**config.mk**
```make
export PLATFORM = asap7
export DESIGN_NAME = vending_fsm_param
export DESIGN_NICKNAME = d
export VERILOG_FILES = /design/src/rtl/vending_fsm_param.sv
export SDC_FILE = /design/constraint.sdc
export NUM_CORES = 1
export LEC_CHECK = 0
export BUFFER_PORTS_ARGS = -buffer_cell BUFx3_ASAP7_75t_R
export CAP_MARGIN = 20
export CORE_MARGIN = 0.75
export CORE_UTILIZATION = 31
export CORNER = BC
export DETAILED_ROUTE_END_ITERATION = 10
export SKIP_LAST_GASP = 1
export SLEW_MARGIN = 20
export SYNTH_ARGS = -nofsm -noshare
export SYNTH_HDL_FRONTEND = slang
export SYNTH_SLANG_ARGS = --single-unit
export TNS_END_PERCENT = 1
```
**constraint.sdc**
```tcl
# times in ps, capacitances in fF
create_clock -name clk -period 1460 [get_ports clk]
set_clock_uncertainty 15 [all_clocks]
set_input_delay 292 -clock clk [delete_from_list [all_inputs] [get_ports clk]]
set_output_delay 292 -clock clk [all_outputs]
set_load 0.5 [all_outputs]
```
**src/rtl/vending_fsm_param.sv**
```systemverilog
// vending_fsm_param: parametrised vending controller.
// A registered balance and an IDLE/WAIT/RETURN state machine sit between the
// coin acceptor/keypad front end and the dispenser/change hopper. Change is
// paid out greedily, one coin per cycle.
// Optional feature macro VM_ITEM_STOCK_EN adds a 4-bit stock counter per item.
module vending_fsm_param #(
  parameter int NUM_ITEMS   = 4,
  parameter int NUM_COINS   = 3,
  parameter int TOTAL_BITS  = 16,
  parameter int WAIT_CYCLES = 100
) (
  input  logic                            clk,
  input  logic                            reset_n,
  input  logic [NUM_COINS-1:0]            i_input_coin,
  input  logic [NUM_ITEMS-1:0]            i_select_item,
  input  logic                            i_trigger_return,
  input  logic [NUM_ITEMS*TOTAL_BITS-1:0] i_item_price,
  input  logic [NUM_COINS*TOTAL_BITS-1:0] i_coin_value,
  input  logic [NUM_ITEMS-1:0]            i_restock_item,
  output logic [NUM_ITEMS-1:0]            o_available_item,
  output logic [NUM_ITEMS-1:0]            o_output_item,
  output logic [NUM_COINS-1:0]            o_return_coin,
  output logic                            o_coin_reject,
  output logic [TOTAL_BITS-1:0]           o_balance,
  output logic                            o_busy
);

  typedef enum logic [1:0] {ST_IDLE, ST_WAIT, ST_RETURN} state_t;

  localparam logic [15:0] WAIT_INIT = 16'(WAIT_CYCLES);
  localparam logic [TOTAL_BITS+1:0] MAX_BAL = {2'b00, {TOTAL_BITS{1'b1}}};

  state_t                  state_reg, state_next;
  logic [TOTAL_BITS-1:0]   balance_reg, balance_next;
  logic [15:0]             timer_reg, timer_next;
  logic [NUM_ITEMS-1:0]    item_reg, item_next;
  logic [NUM_COINS-1:0]    ret_reg, ret_next;
  logic                    reject_reg, reject_next;

  logic [TOTAL_BITS:0]     coin_sum;
  logic [TOTAL_BITS+1:0]   total;
  logic                    coin_any, overflow, coin_ok;
  logic [TOTAL_BITS-1:0]   credit, bal_after;
  logic                    vend_hit;
  logic [NUM_ITEMS-1:0]    vend_onehot;
  logic [TOTAL_BITS-1:0]   vend_price;
  logic                    ret_hit;
  logic [NUM_COINS-1:0]    ret_onehot;
  logic [TOTAL_BITS-1:0]   ret_value;
  logic [NUM_ITEMS-1:0]    has_stock;

`ifdef VM_ITEM_STOCK_EN
  logic [3:0] stock_reg [NUM_ITEMS];

  generate
    for (genvar gi = 0; gi < NUM_ITEMS; gi++) begin : g_stock
      // Per-item stock: restock beats a coincident vend.
      always_ff @(posedge clk) begin
        if (!reset_n)
          stock_reg[gi] <= 4'd15;
        else if (i_restock_item[gi])
          stock_reg[gi] <= 4'd15;
        else if (item_next[gi])
          stock_reg[gi] <= stock_reg[gi] - 4'd1;
      end
      assign has_stock[gi] = (stock_reg[gi] != 4'd0);
    end
  endgenerate
`else
  logic unused_restock;
  assign unused_restock = ^i_restock_item;
  assign has_stock      = '1;
`endif

  generate
    for (genvar gi = 0; gi < NUM_ITEMS; gi++) begin : g_avail
      assign o_available_item[gi] = (state_reg != ST_RETURN) &&
                                    (balance_reg >= i_item_price[gi*TOTAL_BITS +: TOTAL_BITS]) &&
                                    has_stock[gi];
    end
  endgenerate

  // Coin sum, overflow check, vend choice (lowest index) and greedy change coin.
  always_comb begin
    coin_sum    = '0;
    vend_hit    = 1'b0;
    vend_onehot = '0;
    vend_price  = '0;
    ret_hit     = 1'b0;
    ret_onehot  = '0;
    ret_value   = '0;
    for (int j = 0; j < NUM_COINS; j++) begin
      if (i_input_coin[j])
        coin_sum = coin_sum + {1'b0, i_coin_value[j*TOTAL_BITS +: TOTAL_BITS]};
      // Ascending scan: the last fitting coin is the largest one.
      if (i_coin_value[j*TOTAL_BITS +: TOTAL_BITS] <= balance_reg) begin
        ret_hit       = 1'b1;
        ret_onehot    = '0;
        ret_onehot[j] = 1'b1;
        ret_value     = i_coin_value[j*TOTAL_BITS +: TOTAL_BITS];
      end
    end
    // Descending scan: the last hit is the lowest selected available item.
    for (int k = NUM_ITEMS - 1; k >= 0; k--) begin
      if (i_select_item[k] && o_available_item[k]) begin
        vend_hit       = 1'b1;
        vend_onehot    = '0;
        vend_onehot[k] = 1'b1;
        vend_price     = i_item_price[k*TOTAL_BITS +: TOTAL_BITS];
      end
    end
    coin_any  = |i_input_coin;
    total     = {1'b0, coin_sum} + {2'b00, balance_reg};
    overflow  = (total > MAX_BAL);
    coin_ok   = coin_any && !overflow && (state_reg != ST_RETURN);
    credit    = coin_ok ? coin_sum[TOTAL_BITS-1:0] : '0;
    // Availability guarantees price <= balance, so this never wraps.
    bal_after = balance_reg + credit - (vend_hit ? vend_price : '0);
  end

  // Next state, balance, timer and pulse outputs.
  always_comb begin
    state_next   = state_reg;
    balance_next = balance_reg;
    timer_next   = WAIT_INIT;
    item_next    = '0;
    ret_next     = '0;
    reject_next  = 1'b0;
    case (state_reg)
      ST_IDLE, ST_WAIT: begin
        reject_next  = coin_any && overflow;
        balance_next = bal_after;
        item_next    = vend_onehot;
        if (state_reg == ST_IDLE) begin
          if (coin_ok && bal_after != '0)
            state_next = ST_WAIT;
        end else begin
          if (bal_after == '0)
            state_next = ST_IDLE;
          else if (i_trigger_return)
            state_next = ST_RETURN;
          else if (!coin_ok && !vend_hit && timer_reg <= 16'd1)
            state_next = ST_RETURN;
        end
        if (state_next == ST_WAIT && state_reg == ST_WAIT && !coin_ok && !vend_hit)
          timer_next = timer_reg - 16'd1;
      end
      ST_RETURN: begin
        reject_next = coin_any;
        if (ret_hit) begin
          ret_next     = ret_onehot;
          balance_next = balance_reg - ret_value;
        end else begin
          // Residue below the smallest coin is forfeited.
          balance_next = '0;
        end
        if (balance_next == '0)
          state_next = ST_IDLE;
      end
      default: state_next = ST_IDLE;
    endcase
  end

  // State and output registers with synchronous active-low reset.
  always_ff @(posedge clk) begin
    if (!reset_n) begin
      state_reg   <= ST_IDLE;
      balance_reg <= '0;
      timer_reg   <= WAIT_INIT;
      item_reg    <= '0;
      ret_reg     <= '0;
      reject_reg  <= 1'b0;
    end else begin
      state_reg   <= state_next;
      balance_reg <= balance_next;
      timer_reg   <= timer_next;
      item_reg    <= item_next;
      ret_reg     <= ret_next;
      reject_reg  <= reject_next;
    end
  end

  assign o_output_item = item_reg;
  assign o_return_coin = ret_reg;
  assign o_coin_reject = reject_reg;
  assign o_balance     = balance_reg;
  assign o_busy        = (state_reg == ST_RETURN);

endmodule

```
==> results of run 1 <==
through the flow:
step | std cells | worst slack, ps | hold slack (ps) | area (sq um) | utilization (%)
floorplan | 1481 | 143 | 24.6 | 173 | -
global placement | 1694 | 98.0 | 25.5 | 182 | 32.9
detailed placement | 1694 | 92.7 | 26.1 | 182 | 32.9
CTS | 1702 | 139 | 26.6 | 183 | 33.1
global route | 1702 | 97.6 | 26.9 | 183 | 33.1
finish | 1702 | 127 | 26.8 | 183 | 33.1
worst max path at each step:
stage                                to       startpoint  depth (start not counted)  slack (ps)
after floorplan           timer_reg[13]  i_input_coin[0]                         46         143
after global placement    timer_reg[14]  i_input_coin[0]                         41          98
after detailed placement  timer_reg[12]  i_input_coin[0]                         41          93
after CTS                 timer_reg[13]  i_input_coin[0]                         41         139
after global routing      timer_reg[14]  i_input_coin[0]                         41          98
final                     timer_reg[13]  i_input_coin[0]                         41         127
metal layers:
| layer | track usage (%) | up-vias | part of all wire [%] |
|---|---|---|---|
| M5 | 1.43 | 0 | 2.3 |
| M7 | 0 | - | 0 |
| M1 | - | 5602 | - |
| M2 | 22.1 | 8430 | 40 |
| M4 | 1.42 | 66 | 9.2 |
| M3 | 18.0 | 976 | 48 |
| M6 | 0 | 0 | 0 |
cell usage after synthesis (11+ instances only):
master / instances
INVx1: 105
AND2x2: 98
BUFx2: 95
NAND2x1: 93
MAJx2: 75
AO21x1: 67
XNOR2x2: 65
AND3x1: 63
NOR2x1: 63
OA21x2: 56
OA211x2: 51
OR3x1: 48
OR2x2: 45
DFFHQNx1: 42
AO221x1: 40
AND4x1: 39
OAI21x1: 38
XOR2x2: 38
AO22x1: 33
AOI21x1: 32
OR4x1: 27
FAx1: 25
OA222x2: 25
AO32x1: 22
AND5x1: 21
AO31x2: 18
OA31x2: 18
OA22x2: 16
AOI211x1: 13
BUFx3: 12
AO211x2: 11
OAI22x1: 11
layout make-up:
cell class                      count  area [sq um]
Fill cell                        2639           371
Multi-Input combinational cell   1216           147
Timing Repair Buffer              154          13.5
Sequential cell                    42          12.2
Tap cell                          174          5.07
Inverter                          108          4.78
Clock buffer                        6         0.991
Clock inverter                      2         0.146
cells in the final DEF (no fill, tap or decap), types with 8 or more instances in the layout:
cell,synthesis,routed
AOI22x1,9,9
OR4x1,27,27
AO31x2,18,18
DFFHQNx1,42,42
AND4x1,39,39
OR3x1,48,48
BUFx3,12,153
NOR2x1,63,63
AOI21x1,32,32
FAx1,25,25
AND3x1,63,63
MAJx2,75,75
AO222x2,8,8
NAND3x1,8,8
INVx1,105,105
OA21x2,56,56
OA22x2,16,16
OA222x2,25,25
AND5x1,21,21
OAI21x1,38,38
AOI211x1,13,13
AND2x2,98,98
NAND2x1,93,93
OR2x2,45,45
AO221x1,40,40
XOR2x2,38,38
AO211x2,11,11
AOI221x1,9,9
AO21x1,67,67
AO32x1,22,22
OA211x2,51,51
XNOR2x2,65,65
AO22x1,33,33
OA31x2,18,18
OAI22x1,11,11
NOR3x1,8,8
report_power, final:
group	total [mW]	internal, mW	switching [mW]
combinational	0.864	0.476	0.387
sequential	0.118	0.0652	0.0525
clock	0.0341	0.0179	0.0162
total	1.02	0.560	0.456
cells by family after synthesis:
kind of cell | after synthesis | synth area share [%]
DFF | 42 | 7.08
and+or+nand+nor | 522 | 28.2
buffers and inverters | 223 | 8.10
adders and majority gates | 100 | 8.64
AOI/OAI and AO/OA | 488 | 38.1
xor gates and xnor gates | 106 | 9.85
worst reg2reg max path, delay by kind of cell (launching register included):
kind	cells	stage delay, ps
AOI/OAI and AO/OA	14	349
adders and majority gates	17	413
buffers and inverters	2	28
DFF	1	85
and+or+nand+nor	2	134
==> flow_metrics.tcl, run 1 <==
set metrics [dict create \
    tns_ps 0 \
    drv_slew 0 \
    cp.required_ps 1480 \
    ys_ff_latch 42 \
    place_congestion 0.581 \
    hold_end "timer_reg[0]" \
    holdBufCountCts 0 \
    slowest_stage "FAx1" \
    crit_type "input port to flip-flop" \
    hold_violations 0 \
    period_needed_ps 1333 \
    power_mw 1.02 \
    diodes 0 \
    avgSynthCellArea_sq_um 0.117 \
    crit_path_end_kind "flip-flop" \
    grt_use_total_pct 8.90 \
    finalSetupViolations 0 \
    status "completed" \
    synth_area_leaders "DFFHQNx1, XNOR2x2, MAJx2" \
    port_buffers 150 \
    cp-start-kind "input port" \
    maxCapViolCount 0 \
    yosys.area.top_type_share_pct 7.08 \
    path_clk_slew_ps 12 \
    vias_per_cell 8.86 \
    rsz0062_at_grt "false" \
    critical-path-top-delay-family "adder cells" \
    hp-class "flip-flop to flip-flop" \
    wl_per_cell_um 2.87 \
    r2r_start "o_balance[0]" \
    worstHoldPathCells 1 \
    rows 87 \
    post-cts-setup-buffer-count 0 \
    yosys_warnings 1 \
    routed-via-count 15074 \
    wl_m4_um 449 \
    cts_resized 0 \
    ant_nets 0 \
    syn_nets 1632 \
    seq_area_frac_synth_pct 7.08 \
    hpwlAfterDp_um 3980 \
    grt_pass1_wl_um 7310 \
    grt_max_degree 46 \
    cp_num_buf_inv 4 \
    worstReg2RegEnd "timer_reg[10]" \
    cts-root-buf "BUFx8" \
    rr_worst_depth 35 \
    fmax_mhz 750 \
    dieArea_sq_um 631 \
    synth_flop_cell "DFFHQNx1" \
    drt_pre_antenna_iters 6 \
    cp_common_cell "MAJx2" \
    wl_m2_um 1980 \
    syn_area_sq_um 173 \
    core_area_sq_um 554 \
    fp.dieH_um 25.1 \
    dr_wl_m3_um 2350 \
    tightest_slew_ps 177 \
    slew-limit-headroom_pct 44.6 \
    max-vdd-ir-drop_v 0.00188 \
    async_flop_share_pct 0 \
    areaGrowthSynthToFinish_pct 6.08 \
    drc_errors 0 \
    clock_sinks 42 \
    period_share_pct 91.3 \
    nets 1678 \
    slowest_delay_ps 64 \
    grt_pass1_vias 13299 \
    initial_core_util_pct 31.2 \
    h-tree-depth 2 \
    drive_above_1_share_pct 46.1 \
    min-delay-start "timer_reg[0]" \
    io-pin-count 155 \
    tritoncts "built" \
    grt_overflow 0 \
    cts_buffers 5 \
    clk_latency_ps 38 \
    cp.arrival_ps 1354 \
    synthCells 1481 \
    ys_types 51 \
    die-width_um 25.1 \
    dr.first_iter.drc_count 459 \
    power.density_mw_per_mm2 5530 \
    cp_max_fo 45 \
    cts_buffer_depth 2 \
    routed_wirelength_um 4890 \
    r2r_slack_ps 436 \
    total_leakage_power_nw 124 \
    synth_top_area_cell "DFFHQNx1" \
]
(Power assumes the default switching activity.)
==> run 2: changes to the inputs <==
--- a/config.mk
+++ b/config.mk
@@ -16,4 +16,3 @@
 export SYNTH_ARGS = -nofsm -noshare
 export SYNTH_HDL_FRONTEND = slang
 export SYNTH_SLANG_ARGS = --single-unit
-export TNS_END_PERCENT = 1
==> constraint.sdc (replaced) <==
# times in ps, capacitances in fF
create_clock -name clk -period 1180 [get_ports clk]
set_clock_uncertainty 15 [all_clocks]
set_input_delay 236 -clock clk [delete_from_list [all_inputs] [get_ports clk]]
set_output_delay 236 -clock clk [all_outputs]
set_load 0.5 [all_outputs]
==> flow_metrics.tcl, run 2 (same netlist as run 1, synthesis figures left out) <==
set metrics [dict create \
    power.density_mw_per_mm2 6960 \
    grt_pass1_vias 13685 \
    slew-limit-headroom_pct 49.6 \
    die-width_um 25.1 \
    tritoncts "built" \
    h-tree-depth 2 \
    cp.required_ps 1200 \
    diodes 0 \
    grt_pass1_wl_um 7410 \
    grt_max_degree 35 \
    crit_type "input port to flip-flop" \
    worstSetupStartpoint "i_input_coin[0]" \
    rr_worst_depth 37 \
    holdBufCountCts 0 \
    io-pin-count 155 \
    final_cell_count_no_fill 1803 \
    routed-via-count 15539 \
    power_mw 1.35 \
    final_cell_area_sq_um 194 \
    place_congestion 0.586 \
    status "completed" \
    grt_overflow 0 \
    cp_common_cell "MAJx2" \
    dieArea_sq_um 631 \
    mostFrequentLayoutCell "BUFx3" \
    wl_per_cell_um 2.75 \
    post-place-cells 1789 \
    nets 1779 \
    cp_num_buf_inv 7 \
    fp.dieH_um 25.1 \
    hold_violations 0 \
    r2r_slack_ps 253 \
    tightest_slew_ps 161 \
    power.switching_uw 584 \
    place_ws_ps -26.7 \
    cts-root-buf "BUFx8" \
    slowest_stage "FAx1" \
    vias_per_cell 8.62 \
    fin_ws_ps 16.9 \
    cts_buffer_depth 2 \
    drc_errors 0 \
    path_depth 44 \
    total_leakage_power_nw 133 \
    internal-power_uw 764 \
    placed_cell_area_sq_um 191 \
    drv_slew 0 \
    rows 87 \
    cts_buffers 5 \
    pwr-share-comb_pct 85.6 \
    max-vdd-ir-drop_v 0.00260 \
    port_buffers 150 \
    hpwlAfterDp_um 4070 \
    mostFrequentLayoutCells "BUFx3, INVx1, AND2x2, NAND2x1, MAJx2" \
    routed_wirelength_um 4970 \
    period_share_pct 98.6 \
    areaGrowthSynthToFinish_pct 11.9 \
    tns_ps 0 \
    dr.first_iter.drc_count 329 \
    slowest_delay_ps 59 \
    ant_nets 0 \
    grt_use_total_pct 9.03 \
    cp.arrival_ps 1183 \
    swShare_pct 43.3 \
    path_clk_slew_ps 13 \
    clockPowerShare_pct 3.5 \
    drive_above_1_share_pct 49.8 \
    clock_sinks 42 \
    fmax_mhz 860 \
    r2r_start "o_balance[0]" \
    power_frac_seq_pct 10.9 \
    initial_core_util_pct 31.2 \
    hp-class "flip-flop to flip-flop" \
    core_area_sq_um 554 \
    crit_path_end "timer_reg[0]" \
    finalSetupViolations 0 \
    maxCapViolCount 0 \
    period_needed_ps 1163 \
    cp_max_fo 19 \
    clk_latency_ps 38 \
    critical-path-top-delay-family "adder cells" \
    cp-start-kind "input port" \
    worstReg2RegEnd "timer_reg[0]" \
    drt_pre_antenna_iters 4 \
    rsz0062_at_grt "true" \
    crit_path_end_kind "flip-flop" \
]
==> run 2: power groups by stage <==
stage | registers [mW] | logic [mW] | clock network, mW
global placement | 0.146 | 1.14 | 0
global route | 0.149 | 1.20 | 0.0486
floorplan | 0.0952 | 1.00 | 0
detailed placement | 0.147 | 1.14 | 0
finish | 0.147 | 1.15 | 0.0469
CTS | 0.145 | 1.15 | 0.0468
==> run 2: worst register-to-register path: cells and delay by family (launching register included) <==
family | cells | stage delay (ps)
flip-flops | 1 | 85
adder cells (fa/ha/maj) | 17 | 406
AO/OA/AOI/OAI | 13 | 301
buffers and inverters | 4 | 69
AND/OR/NAND/NOR | 3 | 49
==> run 2: how the worst min path moves through the flow <==
stage / depth (start not counted) / slack [ps] / endpoint / startpoint
final: 1 / 27 / timer_reg[0] / timer_reg[0]
after global routing: 1 / 27 / timer_reg[0] / timer_reg[0]
after CTS: 1 / 26 / timer_reg[0] / timer_reg[0]
after detailed placement: 1 / 26 / timer_reg[0] / timer_reg[0]
after global placement: 1 / 26 / timer_reg[0] / timer_reg[0]
after floorplan: 1 / 25 / timer_reg[0] / timer_reg[0]
==> run 2: per-stage QoR <==
stage                     util [%]  hold WS, ps
after floorplan                  -         24.6
after global placement        34.5         25.9
after detailed placement      34.5         25.8
after CTS                     34.7         26.3
after global routing          34.9         27.4
final                         34.9         26.9
==> run 2: cell type report <==
| class | instances | area [sq um] |
|---|---|---|
| Clock buffer | 7 | 1.18 |
| Clock inverter | 1 | 0.102 |
| Fill cell | 2657 | 361 |
| Inverter | 108 | 4.84 |
| Multi-Input combinational cell | 1217 | 147 |
| Sequential cell | 42 | 12.2 |
| Tap cell | 174 | 5.07 |
| Timing Repair Buffer | 254 | 23.0 |
==> run 2: layer usage <==
| layer | up-vias | share of wire (%) | wire [um] | track usage (%) |
|---|---|---|---|---|
| M3 | 1025 | 48 | 2380 | 18.2 |
| M4 | 64 | 9.1 | 454 | 1.29 |
| M1 | 5806 | - | - | - |
| M7 | - | 0 | 0 | 0 |
| M2 | 8644 | 41 | 2020 | 22.5 |
| M5 | 0 | 2.4 | 117 | 1.48 |
| M6 | 0 | 0 | 0 | 0 |
==> run 2: what timing repair did <==
action                                 4_1_cts  5_1_grt
resized for setup                            0       12
endpoints found under the hold margin        0        0
setup endpoints to repair                    0       15
setup buffers                                0        5
==> run 3: changes to the inputs <==
==> constraint.sdc (replaced) <==
# times in ps, capacitances in fF
create_clock -name clk -period 1072 [get_ports clk]
set_clock_uncertainty 15 [all_clocks]
set_input_delay 214.4 -clock clk [delete_from_list [all_inputs] [get_ports clk]]
set_output_delay 214.4 -clock clk [all_outputs]
set_load 0.5 [all_outputs]
==> flow_metrics.tcl, run 3 (same netlist as run 1, synthesis figures left out) <==
set metrics [dict create \
    maxCapViolCount 0 \
    hold_violations 0 \
    m2_usage_pct 22.3 \
    worstHoldPathCells 1 \
    initial_core_util_pct 31.2 \
    cp_common_cell "MAJx2" \
    max-vdd-ir-drop_v 0.00335 \
    dieArea_sq_um 631 \
    place_congestion 0.595 \
    slowest_delay_ps 45 \
    period_needed_ps 1119 \
    cp.required_ps 1092 \
    path_depth 45 \
    grt_use_m3_pct 19.2 \
    drc_errors 0 \
    n_fill_cell 2733 \
    min-delay-start "timer_reg[0]" \
    fp.dieH_um 25.1 \
    tightest_slew_ps 156 \
    cp_max_fo 8 \
    drive_above_1_share_pct 55.4 \
    tritoncts "built" \
    fmax_mhz 894 \
    place_ws_ps -109 \
    wl_per_cell_um 2.53 \
    grt_use_total_pct 9.32 \
    grt_pass1_wl_um 7660 \
    period_share_pct 104 \
    gr-usage-m4_pct 1.61 \
    vias_per_cell 8.08 \
    diodes 0 \
    r2r_slack_ps 156 \
    mostFrequentLayoutCell "BUFx3" \
    status "complete, but fails checks" \
    final_util_pct 38.4 \
    critical-path-top-delay-family "adder cells" \
    clk_latency_ps 38 \
    grt_max_degree 35 \
    routed_wirelength_um 5070 \
    routed-via-count 16217 \
    total_leakage_power_nw 150 \
    worstReg2RegEnd "timer_reg[13]" \
    hold_end "timer_reg[0]" \
    violations "setup timing" \
    port_buffers 150 \
    hpwlAfterDp_um 4260 \
    holdBufCountCts 0 \
    path_clk_slew_ps 13 \
    slew-limit-headroom_pct 51.3 \
    cp-start-kind "input port" \
    io-pin-count 155 \
    grt.busiest_layer "M2" \
    rows 87 \
    slowest_stage "FAx1" \
    power.density_mw_per_mm2 7550 \
    dr.first_iter.drc_count 398 \
    cts_buffer_depth 2 \
    finalSetupViolations 19 \
    areaGrowthSynthToFinish_pct 22.9 \
    crit_type "input port to flip-flop" \
    r2r_start "o_balance[1]" \
    hp-class "flip-flop to flip-flop" \
    cp.arrival_ps 1139 \
    h-tree-depth 2 \
    rr_worst_depth 35 \
    mostFrequentLayoutCells "BUFx3, INVx1, AND2x2, NAND2x1, MAJx2" \
    grt_pass1_vias 14716 \
    cts_buffers 5 \
    cts-root-buf "BUFx8" \
    drv_slew 0 \
    ant_nets 0 \
    core_area_sq_um 554 \
    rsz0062_at_grt "true" \
    nets 1983 \
    fin_ws_ps -46.6 \
    crit_path_end_kind "flip-flop" \
    clock_sinks 42 \
    die-width_um 25.1 \
    grt_overflow 0 \
    cp_num_buf_inv 7 \
    drt_pre_antenna_iters 4 \
]
run 3: metrics by stage:
stage               instance area (sq um)  std cells  TNS (ps)  hold WS [ps]  power (mW)
floorplan                             175       1481     -1627          24.6        1.21
global placement                      210       1986     -1837          25.7        1.51
detailed placement                    210       1986     -1920          25.9        1.52
CTS                                   212       1999      -931          26.4        1.59
global route                          213       2007     -1169          27.8        1.66
finish                                213       2007      -719          26.7        1.61
run 3: worst register-to-register path: cells and delay by family, from the launching register on:
family	cells	stage delay, ps
and+or+nand+nor	1	39
DFF	1	83
buffers and inverters	3	52
AOI/OAI and AO/OA	14	321
adders and majority gates	17	405
run 3: power by group:
part	switching (mW)	internal, mW
clock network	0.0222	0.0341
registers	0.0660	0.0888
logic	0.577	0.817
total	0.665	0.940
run 3: how the worst max path moves through the flow:
stage | slack (ps) | startpoint | endpoint
4_1_cts | -57 | i_coin_value[16] | timer_reg[13]
2_1_floorplan | -100 | i_coin_value[0] | timer_reg[13]
6_report | -47 | i_coin_value[16] | timer_reg[13]
3_5_place_dp | -109 | i_coin_value[0] | timer_reg[10]
5_1_grt | -70 | i_coin_value[16] | timer_reg[13]
3_3_place_gp | -104 | i_coin_value[0] | timer_reg[13]
run 3: repair_timing:
action                                  in CTS  in global routing
setup buffers                                4                  8
endpoints found under the setup margin      19                 21
pin swaps                                   20                 15
resized for setup                           11                  0
gates cloned                                 1                  0
run 3: final cells by class:
type	instances	area [sq um]	share of cell area (%)
clock inverter	1	0.0729	0.0343
sequential	42	12.2	5.76
tap	174	5.07	2.39
inverter	108	4.84	2.28
timing repair buffer	458	41.9	19.7
clock buffer	7	1.34	0.631
multi-input combinational	1217	147	69.2
run 3: per-layer routing:
layer | vias up | routed length [um]
M7 | - | 0
M6 | 0 | 0
M5 | 0 | 148
M4 | 87 | 463
M3 | 1033 | 2460
M2 | 8880 | 2000
M1 | 6217 | -
